==> config.mk <==
export PLATFORM = asap7
export DESIGN_NAME = servo_step_sequencer
export DESIGN_NICKNAME = d
export VERILOG_FILES = /design/src/rtl/servo_step_sequencer.sv
export SDC_FILE = /design/constraint.sdc
export NUM_CORES = 1
export LEC_CHECK = 0
export BUFFER_PORTS_ARGS = -buffer_cell BUFx4_ASAP7_75t_R
export CORE_MARGIN = 0.5
export CORE_UTILIZATION = 39
export CORNER = BC
export CTS_CLUSTER_SIZE = 25
export DETAILED_ROUTE_END_ITERATION = 6
export HOLD_SLACK_MARGIN = 3.0
export PLACE_DENSITY = 0.58
export SYNTH_ARGS = -nofsm -noshare
export SYNTH_HDL_FRONTEND = slang
export SYNTH_SLANG_ARGS = --single-unit
==> constraint.sdc <==
# times in ps, capacitances in fF
create_clock -name PCLK -period 330 [get_ports PCLK]
set_input_delay 49.5 -clock PCLK [delete_from_list [all_inputs] [get_ports PCLK]]
set_output_delay 49.5 -clock PCLK [all_outputs]
set_load 0.5 [all_outputs]
==> src/rtl/servo_step_sequencer.sv <==
// Step-request sequencer for one tracking servo channel: queues signed step counts and
// replays them as slot-aligned forward/reverse/neutral command strobes with a neutral settle.
module servo_step_sequencer #(
  parameter int unsigned PERIOD_CYCLES  = 2000001,
  parameter int unsigned CMD_OFFSET     = 500000,
  parameter int unsigned SETTLE_PERIODS = 2,
  parameter int unsigned FIFO_DEPTH     = 4
) (
  input  logic                          PCLK,
  input  logic                          PRESET,
  input  logic                          push,
  input  logic [15:0]                   step_in,
  input  logic                          abort,
  output logic                          set_fwd,
  output logic                          set_rev,
  output logic                          set_neu,
  output logic                          busy,
  output logic                          done,
  output logic                          fifo_full,
  output logic [$clog2(FIFO_DEPTH):0]   fifo_count,
  output logic                          overflow,
  output logic [15:0]                   remaining
);

  localparam int unsigned PW = (PERIOD_CYCLES > 1) ? $clog2(PERIOD_CYCLES) : 1;
  localparam int unsigned AW = (FIFO_DEPTH > 1) ? $clog2(FIFO_DEPTH) : 1;
  localparam int unsigned CW = $clog2(FIFO_DEPTH) + 1;
  localparam int unsigned SW = $clog2(SETTLE_PERIODS + 1);

  localparam logic [1:0] IDLE   = 2'd0;
  localparam logic [1:0] RUN    = 2'd1;
  localparam logic [1:0] SETTLE = 2'd2;

  logic [1:0]    state;
  logic [PW-1:0] pcnt;
  logic [PW-1:0] pcnt_nxt;
  logic          slot_nxt;
  logic [SW-1:0] settle_cnt;
  logic          dir_neg;

  logic [15:0]   mem [FIFO_DEPTH];
  logic [AW-1:0] wr_ptr;
  logic [AW-1:0] rd_ptr;
  logic [15:0]   head;
  logic [15:0]   head_abs;
  logic          pop;
  logic          push_ok;

  // Strobes are registered, so decisions use the next counter value; a strobe is then
  // visible exactly in the cycle where pcnt == CMD_OFFSET.
  always_comb begin
    pcnt_nxt = (pcnt == PW'(PERIOD_CYCLES - 1)) ? '0 : pcnt + PW'(1);
    slot_nxt = (pcnt_nxt == PW'(CMD_OFFSET));
  end

  assign head      = mem[rd_ptr];
  assign head_abs  = head[15] ? (~head + 16'd1) : head;
  assign fifo_full = (fifo_count == CW'(FIFO_DEPTH));
  assign busy      = (state != IDLE);
  assign pop       = (state == IDLE) && (fifo_count != '0) && !abort;
  assign push_ok   = push && !fifo_full && !abort;

  always_ff @(posedge PCLK) begin
    if (push_ok && !PRESET) mem[wr_ptr] <= step_in;
  end

  always_ff @(posedge PCLK) begin
    if (PRESET) begin
      state      <= IDLE;
      pcnt       <= '0;
      settle_cnt <= '0;
      dir_neg    <= 1'b0;
      wr_ptr     <= '0;
      rd_ptr     <= '0;
      fifo_count <= '0;
      overflow   <= 1'b0;
      remaining  <= '0;
      set_fwd    <= 1'b0;
      set_rev    <= 1'b0;
      set_neu    <= 1'b0;
      done       <= 1'b0;
    end else begin
      pcnt    <= pcnt_nxt;
      set_fwd <= 1'b0;
      set_rev <= 1'b0;
      set_neu <= 1'b0;
      done    <= 1'b0;
      if (abort) begin
        set_neu    <= 1'b1;
        state      <= IDLE;
        settle_cnt <= '0;
        wr_ptr     <= '0;
        rd_ptr     <= '0;
        fifo_count <= '0;
        overflow   <= 1'b0;
        remaining  <= '0;
      end else begin
        if (push && fifo_full) overflow <= 1'b1;
        if (push_ok) wr_ptr <= wr_ptr + AW'(1);
        if (pop)     rd_ptr <= rd_ptr + AW'(1);
        if (push_ok && !pop)      fifo_count <= fifo_count + CW'(1);
        else if (pop && !push_ok) fifo_count <= fifo_count - CW'(1);

        case (state)
          IDLE: begin
            if (pop) begin
              remaining <= head_abs;
              dir_neg   <= head[15];
              state     <= RUN;
            end
          end
          RUN: begin
            if (slot_nxt) begin
              if (remaining != '0) begin
                set_fwd   <= !dir_neg;
                set_rev   <= dir_neg;
                remaining <= remaining - 16'd1;
              end else begin
                set_neu    <= 1'b1;
                settle_cnt <= SW'(SETTLE_PERIODS);
                state      <= SETTLE;
              end
            end
          end
          SETTLE: begin
            if (slot_nxt) begin
              settle_cnt <= settle_cnt - SW'(1);
              if (settle_cnt == SW'(1)) begin
                done  <= 1'b1;
                state <= IDLE;
              end
            end
          end
          default: state <= IDLE;
        endcase
      end
    end
  end

endmodule

==> results.py, run 1 <==
metrics = {
    "place": {
        "dp_hpwl_um": 1290,
        "dp_slack_ps": 22.7,
        "dp.cells": 903,
        "post_dp_cell_area_um2": 102,
        "place_congestion": 0.576,
        "numPortBuffers": 45,
    },
    "run_status": {
        "status": "finished, final reports clean",
    },
    "worst_setup_path": {
        "critPathArrivalTime_ps": 362,
        "cp.required_ps": 382,
        "crit_type": "flop to flop",
        "cp-end-kind": "flop",
        "path_max_fanout": 13,
        "cp-start-kind": "flop",
    },
    "logic_synthesis": {
        "seq_area_frac_synth": 0.366,
        "synth_common_cells": "DFFHQNx1 (120), NAND2x1 (112), INVx1 (83)",
        "yosys_warnings": 1,
        "syn-cell-area_um2": 95.6,
        "synth-main-ff-cell": "DFFHQNx1",
        "yosysMostFrequentCell": "DFFHQNx1",
        "syn_avg_cell_area_um2": 0.124,
        "netlist_top_cells_area": "DFFHQNx1 (37%), NAND2x1 (10%), OA21x2 (8.0%)",
        "synthesis.nets": 790,
        "syn_inst": 770,
        "synth_area_leader_cell": "DFFHQNx1",
        "ys_types": 33,
        "synth-async-reset-ratio": 0,
        "ys_seq_elements": 120,
        "synth_top_cell_area_share": 0.366,
    },
    "detailed_routing": {
        "routed_wl_um": 1790,
        "drc": 0,
        "drt_iter0_markers": 164,
        "vias_per_cell": 7.10,
        "antenna_left": 0,
        "wire_per_inst_um": 1.91,
        "vias": 6636,
        "dr.pass1.iters": 4,
    },
    "clocking": {
        "postCtsSetupBuffers": 0,
        "cts_htree_levels": 4,
        "insertion_delay_ps": 63,
        "numCtsBuffers": 17,
        "clock_path_buffers": 2,
        "cts.repair.resized": 0,
        "cts_tree": "done",
        "clkTransAtPathRegs_ps": 12,
        "cts-hold-fix-buffers": 0,
        "cts-root-buf": "BUFx4",
        "cts_num_sinks": 120,
    },
    "sta": {
        "rsz0062_at_grt": "false",
        "worst_pin_slew_ps": 115,
        "fmax_ghz": 3.23,
        "period_needed_ps": 310,
        "fin_setup_tns_ps": 0,
        "setup_slack_ps": 20.2,
        "hold_viol_final": 0,
        "holdWs_ps": 8.73,
        "finalClockSkew_ps": 4.31,
        "slew_viol_final": 0,
        "finalCritPeriodShare": 0.939,
        "relSlewSlack": 0.639,
        "finalSetupViolCount": 0,
    },
    "run": {
        "cap_violations": 0,
    },
    "worst_hold_path": {
        "worstHoldPathType": "input port to flop",
    },
    "pwr": {
        "p_leak_nw": 73.2,
        "report.power.total_mw": 1.71,
        "peakVddDrop_mv": 5.47,
        "powerDensity_nw_per_um2": 15800,
    },
    "global_route": {
        "grt_pass1_wl_um": 2930,
        "track_usage": 0.0805,
        "grt_pass1_vias": 6162,
        "grt_max_degree": 33,
        "grt_overflow": 0,
    },
    "cells_and_area": {
        "final_cell_area_um2": 108,
        "synthToLayoutAreaGrowth_pct": 13.0,
        "fin_util": 0.450,
        "insertedDiodeCount": 0,
        "nNetsFinal": 828,
        "multiInputGateArea_um2": 53.5,
        "final_cells": 934,
        "regArea_um2": 35.0,
        "nFillCells": 1212,
        "drive_above_1_share": 0.354,
    },
    "floorplanning": {
        "die_h_um": 16.7,
        "core-area_um2": 240,
        "die_w_um": 16.7,
        "ios": 46,
        "start_util": 0.398,
        "row_count": 57,
        "dieArea_um2": 277,
    },
}
-- power breakdown --
group	internal (mW)	switching, mW
clock network	0.476	0.264
logic	0.184	0.143
registers	0.610	0.0329
total	1.27	0.439
-- flip-flops by register name, indices dropped and copies added, names as in the netlist, named ones only --
| signal | flops |
|---|---|
| fifo_count | 3 |
| done | 1 |
| set_fwd | 1 |
| dir_neg | 1 |
| overflow | 1 |
| settle_cnt | 2 |
| set_neu | 1 |
| rd_ptr | 2 |
| mem | 64 |
| remaining | 16 |
| pcnt | 21 |
| state | 2 |
| set_rev | 1 |
| wr_ptr | 2 |
-- metal layers --
layer	GRT usage	vias to the layer above	part of all wire	wire, µm
M7	0	-	0	0
M6	0	0	0	0
M5	0.0209	0	0.020	35
M4	0.0237	43	0.060	108
M3	0.148	273	0.46	817
M2	0.203	3604	0.46	825
M1	-	2716	-	-
-- kinds of logic after synthesis --
family                    share of synthesized area
xor gates and xnor gates                     0.0386
DFF                                           0.366
AOI/OAI and AO/OA                             0.224
and+or+nand+nor                               0.297
buffers and inverters                        0.0741
-- cell usage in the layout (no fill, tap or decap), types with 16 or more instances in the layout --
cell type	Yosys	routed
OA21x2	75	75
DFFHQNx1	120	119
OR3x1	34	34
OA211x2	42	42
AND2x2	35	35
BUFx10	0	16
OR4x1	16	16
XNOR2x2	18	18
AO21x1	36	36
AND3x1	38	38
NOR2x1	26	26
NAND2x1	112	112
BUFx4	0	46
INVx1	83	83
-- critical path, cell delays in order (launching register included) --
cell      delay, ps
DFFHQNx1         48
OR5x1            36
OR4x1            48
NAND3x1          33
AOI221x1         35
AO31x2           33
NAND2x1          33
OA211x2          29
-- layout make-up --
| type | instances | area share |
|---|---|---|
| inverter | 83 | 0.0336 |
| multi-input combinational | 524 | 0.495 |
| clock buffer | 23 | 0.0491 |
| timing repair buffer | 62 | 0.0579 |
| clock inverter | 8 | 0.00944 |
| tap | 114 | 0.0308 |
| sequential | 120 | 0.324 |
-- path summary, 6_finish.rpt --
| path | to | start | cells past startpoint | slack (ps) |
|---|---|---|---|---|
| worst min register to register | mem[0][5]$_DFFE_PP_ | mem[0][5]$_DFFE_PP_ | 2 | 45 |
| worst max register to register | remaining[15]$_SDFFE_PP0P_ | pcnt[8]$_SDFF_PP0_ | 7 | 20 |
| worst min-delay path | mem[0][0]$_DFFE_PP_ | step_in[0] | 2 | 9 |
| worst max-delay path | remaining[15]$_SDFFE_PP0P_ | pcnt[8]$_SDFF_PP0_ | 7 | 20 |
Power figures use the tool's default switching activity.
==> run 2: changes to the inputs <==
clock period = 350 ps   (was 330 ps; I/O delays follow)
==> run 2 against run 1 <==
Against the previous run:
- register-to-register slack improved by 21 ps
- via count is 0.14% lower
- critical path depth is the same
- critical path type unchanged
- critical endpoint is now remaining[13]$_SDFFE_PP0P_
==> results.py, run 2 (synthesis gave the netlist of run 1 again) <==
metrics = {
    "floorplanning": {
        "ios": 46,
        "die_w_um": 16.7,
        "row_count": 57,
        "core-area_um2": 240,
        "die_h_um": 16.7,
        "dieArea_um2": 277,
        "start_util": 0.398,
    },
    "pwr": {
        "p_int_mw": 1.19,
        "p_seq_frac": 0.375,
        "powerDensity_nw_per_um2": 14900,
        "switching_share": 0.263,
        "peakVddDrop_mv": 5.46,
        "p_switching_uw": 426,
        "comb_power_share": 0.189,
        "clkPwrFrac": 0.436,
        "p_leak_nw": 72.5,
    },
    "global_route": {
        "track_usage": 0.0799,
        "m4_usage": 0.0192,
        "grt.m2_usage": 0.204,
        "grt_max_degree": 36,
        "grt_pass1_vias": 6070,
        "grt_overflow": 0,
        "use_m3": 0.150,
        "busiest_layer": "M2",
        "grt_pass1_wl_um": 2930,
    },
    "worst_setup_path": {
        "crit_family": "simple AND/OR/NAND/NOR gates",
        "cp-end-kind": "flop",
        "path_buf_inv": 0,
        "path_depth": 7,
        "r2r-end": "remaining[13]$_SDFFE_PP0P_",
        "crit_type": "flop to flop",
        "cp-start-kind": "flop",
        "critPathArrivalTime_ps": 360,
        "crit_chain": "AND5x1 > AND5x1 > AND5x1 > OR2x2 > NAND2x1 > NAND2x1 > OA211x2",
        "crit_path_frequent_cell": "AND5x1",
        "r2r_cells": 7,
        "critPathSlowestCell": "DFFHQNx1",
        "rr_startpoint": "remaining[0]$_SDFFE_PP0P_",
        "cp.required_ps": 401,
        "path_max_fanout": 12,
        "rrSetupSlack_ps": 42,
        "slowest_delay_ps": 48,
    },
    "cells_and_area": {
        "synthToLayoutAreaGrowth_pct": 13.2,
        "insertedDiodeCount": 0,
        "nFillCells": 1163,
        "mostFrequentLayoutCell": "DFFHQNx1",
        "nNetsFinal": 822,
        "largest_register_ffs": 64,
        "drive_above_1_share": 0.350,
        "most-common-layout-cells": "DFFHQNx1 (119), NAND2x1 (112), INVx1 (83)",
        "largest_register": "mem",
        "reg_top3": "mem x64, pcnt x21, remaining x16",
    },
    "run_status": {
        "status": "finished, final reports clean",
    },
    "sta": {
        "finalCritPeriodShare": 0.881,
        "period_needed_ps": 308,
        "hold_viol_final": 0,
        "worst_pin_slew_ps": 178,
        "relSlewSlack": 0.443,
        "rsz0062_at_grt": "false",
        "holdWs_ps": 11.2,
        "slew_viol_final": 0,
        "finalClockSkew_ps": 5.26,
        "finalSetupViolCount": 0,
        "fin_setup_tns_ps": 0,
        "fmax_ghz": 3.24,
    },
    "place": {
        "numPortBuffers": 45,
        "place_congestion": 0.553,
        "dp_hpwl_um": 1270,
    },
    "worst_hold_path": {
        "min_path_cells": 2,
        "min_from": "step_in[5]",
        "worstHoldPathType": "input port to flop",
        "holdPathEnd": "mem[2][5]$_DFFE_PP_",
    },
    "run": {
        "cap_violations": 0,
    },
    "clocking": {
        "cts_num_sinks": 120,
        "cts.repair.resized": 0,
        "numCtsBuffers": 17,
        "clkTransAtPathRegs_ps": 13,
        "cts_htree_levels": 4,
        "clock_path_buffers": 2,
        "cts-hold-fix-buffers": 0,
        "cts-root-buf": "BUFx4",
        "postCtsSetupBuffers": 0,
        "cts_tree": "done",
        "insertion_delay_ps": 63,
    },
    "detailed_routing": {
        "wire_per_inst_um": 1.92,
        "wl_m4_um": 108,
        "dr.pass1.iters": 3,
        "dr_wl_m3_um": 834,
        "antenna_left": 0,
        "vias": 6627,
        "drc": 0,
        "routed_wl_um": 1790,
        "wl_m2_um": 817,
        "vias_per_cell": 7.13,
        "drt_iter0_markers": 156,
    },
}
-- run 2: changes by cell type in the layout (fill, tap and decap cells not counted) --
cell and delta:
BUFx12 +2, BUFx24 -1, BUFx4f -1, INVx6 -2, CKINVDCx5p33 +3, BUFx3 -6
INVx5 +2, BUFx2 -1, INVx3 -1
-- run 2: worst max-delay path by stage --
stage                                    startpoint                          to  slack [ps]
after floorplan                  pcnt[0]$_SDFF_PP0_   remaining[7]$_SDFFE_PP0P_          67
after global placement           pcnt[1]$_SDFF_PP0_   remaining[0]$_SDFFE_PP0P_          45
after detailed placement         pcnt[1]$_SDFF_PP0_   remaining[0]$_SDFFE_PP0P_          41
after CTS                 remaining[0]$_SDFFE_PP0P_  remaining[13]$_SDFFE_PP0P_          42
after global routing      remaining[0]$_SDFFE_PP0P_  remaining[15]$_SDFFE_PP0P_          31
final                     remaining[0]$_SDFFE_PP0P_  remaining[13]$_SDFFE_PP0P_          42
-- run 2: metal layers --
layer | part of all wire | vias to the layer above
M7 | 0 | -
M1 | - | 2705
M4 | 0.060 | 32
M6 | 0 | 0
M2 | 0.46 | 3613
M5 | 0.015 | 0
M3 | 0.47 | 277
-- run 2: area by class of cell --
cell class | count | area (µm²) | area share
multi-input combinational | 524 | 53.5 | 0.495
sequential | 120 | 35.0 | 0.323
timing repair buffer | 56 | 5.73 | 0.0529
clock buffer | 22 | 5.15 | 0.0475
inverter | 83 | 3.63 | 0.0335
tap | 114 | 3.32 | 0.0307
clock inverter | 10 | 1.88 | 0.0174
-- run 2: worst register-to-register path, stage delays in order (launching register included) --
cell and delay (ps):
DFFHQNx1 48, AND5x1 42, AND5x1 47, AND5x1 38, OR2x2 28, NAND2x1 27, NAND2x1 40, OA211x2 29
-- run 2: power by group through the flow --
stage	registers, mW	logic [mW]	clock network [mW]
3_3_place_gp	0.622	0.303	0
4_1_cts	0.607	0.306	0.712
2_1_floorplan	0.620	0.269	0
5_1_grt	0.608	0.321	0.729
3_5_place_dp	0.622	0.305	0
6_report	0.606	0.306	0.705
-- run 2: metrics by stage --
stage               instance area (µm²)  power [mW]  setup WS [ps]  cells   util
finish                              108        1.62           41.6    929  0.451
global route                        108        1.66           31.5    929  0.451
CTS                                 108        1.62           42.1    929  0.451
detailed placement                  101       0.928           41.1    897  0.421
global placement                    101       0.925           44.6    897  0.421
floorplan                          95.6       0.889           66.8    770      -
==> run 3: changes to the inputs <==
BUFFER_PORTS_ARGS = -buffer_cell BUFx2_ASAP7_75t_R   (was -buffer_cell BUFx4_ASAP7_75t_R)
clock period = 400 ps   (was 350 ps; I/O delays follow)
==> run 3 against run 2 <==
Against the previous run:
- hold slack improved by 3.6 ps
- utilization is 0.76 points lower
- final cell count fell by 0.32%
- first-iteration DRC count grew 33%
==> results.py, run 3 (synthesis gave the netlist of run 1 again) <==
metrics = {
    "sta": {
        "fin_setup_tns_ps": 0,
        "relSlewSlack": 0.478,
        "rsz0062_at_grt": "false",
        "finalCritPeriodShare": 0.857,
        "fmax_ghz": 2.92,
        "slew_viol_final": 0,
        "period_needed_ps": 343,
        "hold_viol_final": 0,
        "finalSetupViolCount": 0,
        "finalClockSkew_ps": 4.48,
        "worst_pin_slew_ps": 167,
    },
    "floorplanning": {
        "ios": 46,
        "row_count": 57,
        "die_w_um": 16.7,
        "core-area_um2": 240,
        "die_h_um": 16.7,
        "dieArea_um2": 277,
        "start_util": 0.398,
    },
    "global_route": {
        "grt_overflow": 0,
        "track_usage": 0.0797,
        "grt_pass1_wl_um": 2920,
        "grt_max_degree": 36,
        "grt_pass1_vias": 6018,
    },
    "worst_hold_path": {
        "worstHoldPathType": "input port to flop",
    },
    "cells_and_area": {
        "largest_register_ffs": 64,
        "fin_util": 0.443,
        "most-common-layout-cells": "DFFHQNx1 (119), NAND2x1 (112), INVx1 (83)",
        "largest_register": "mem",
        "mostFrequentLayoutCell": "DFFHQNx1",
        "drive_above_1_share": 0.347,
        "synthToLayoutAreaGrowth_pct": 11.3,
        "insertedDiodeCount": 0,
        "reg_top3": "mem x64, pcnt x21, remaining x16",
        "nNetsFinal": 819,
    },
    "detailed_routing": {
        "vias": 6680,
        "antenna_left": 0,
        "drc": 0,
        "dr.pass1.iters": 4,
        "vias_per_cell": 7.21,
        "wire_per_inst_um": 1.93,
        "routed_wl_um": 1790,
        "drt_iter0_markers": 207,
    },
    "run": {
        "cap_violations": 0,
    },
    "place": {
        "numPortBuffers": 45,
        "dp_hpwl_um": 1300,
        "place_congestion": 0.564,
    },
    "clocking": {
        "clock_path_buffers": 2,
        "numCtsBuffers": 17,
        "cts_tree": "done",
        "cts-root-buf": "BUFx4",
        "postCtsSetupBuffers": 0,
        "clkTransAtPathRegs_ps": 14,
        "insertion_delay_ps": 63,
        "cts_htree_levels": 4,
        "cts_num_sinks": 120,
        "cts-hold-fix-buffers": 0,
        "cts.repair.resized": 0,
    },
    "run_status": {
        "status": "finished, final reports clean",
    },
    "worst_setup_path": {
        "cp.required_ps": 452,
        "cp-start-kind": "flop",
        "cp-end-kind": "flop",
        "path_max_fanout": 13,
        "crit_type": "flop to flop",
        "critPathArrivalTime_ps": 395,
    },
    "pwr": {
        "report.power.total_mw": 1.42,
        "peakVddDrop_mv": 4.14,
        "p_leak_nw": 70.1,
        "powerDensity_nw_per_um2": 13300,
    },
}
[run 3: cell type report]
class	count	area, µm²
Timing Repair Buffer	53	3.98
Tap cell	114	3.32
Sequential cell	120	35.0
Fill cell	1204	134
Clock buffer	23	5.26
Multi-Input combinational cell	524	53.5
Inverter	83	3.63
Clock inverter	9	1.68
[run 3: final timing paths]
path | end | cells past startpoint | slack, ps | from
max reg2reg | remaining[15]$_SDFFE_PP0P_ | 7 | 57 | pcnt[0]$_SDFF_PP0_
max | remaining[15]$_SDFFE_PP0P_ | 7 | 57 | pcnt[0]$_SDFF_PP0_
min reg2reg | mem[2][4]$_DFFE_PP_ | 2 | 45 | mem[2][4]$_DFFE_PP_
min | mem[0][10]$_DFFE_PP_ | 2 | 15 | step_in[10]
[run 3: stage by stage]
| step | instances | instance area [µm²] | hold WS [ps] | setup WS, ps |
|---|---|---|---|---|
| 6_report | 926 | 106 | 14.8 | 57.1 |
| 5_1_grt | 926 | 106 | 11.9 | 48.7 |
| 2_1_floorplan | 770 | 95.6 | 44.1 | 117 |
| 3_5_place_dp | 894 | 99.5 | 45.0 | 60.7 |
| 4_1_cts | 926 | 106 | 14.2 | 61.3 |
| 3_3_place_gp | 894 | 99.5 | 45.0 | 67.9 |
[run 3: layer usage]
layer	wire, µm	global-route usage
M2	809	0.202
M3	828	0.149
M4	126	0.0222
M5	27	0.0165
M6	0	0
M7	0	0
[run 3: critical path, stage by stage (launching register included)]
cell and delay [ps]:
DFFHQNx1 51, OR5x1 50, OR4x1 59, NAND3x1 34, AOI221x1 36, AO31x2 34, NAND2x1 34, OA211x2 29
[run 3: report_power, final]
part	internal (mW)	total, mW	leakage [nW]	switching (mW)
combinational	0.146	0.263	46.3	0.116
clock	0.395	0.627	5.98	0.232
sequential	0.503	0.531	17.8	0.0279
total	1.04	1.42	70.1	0.376
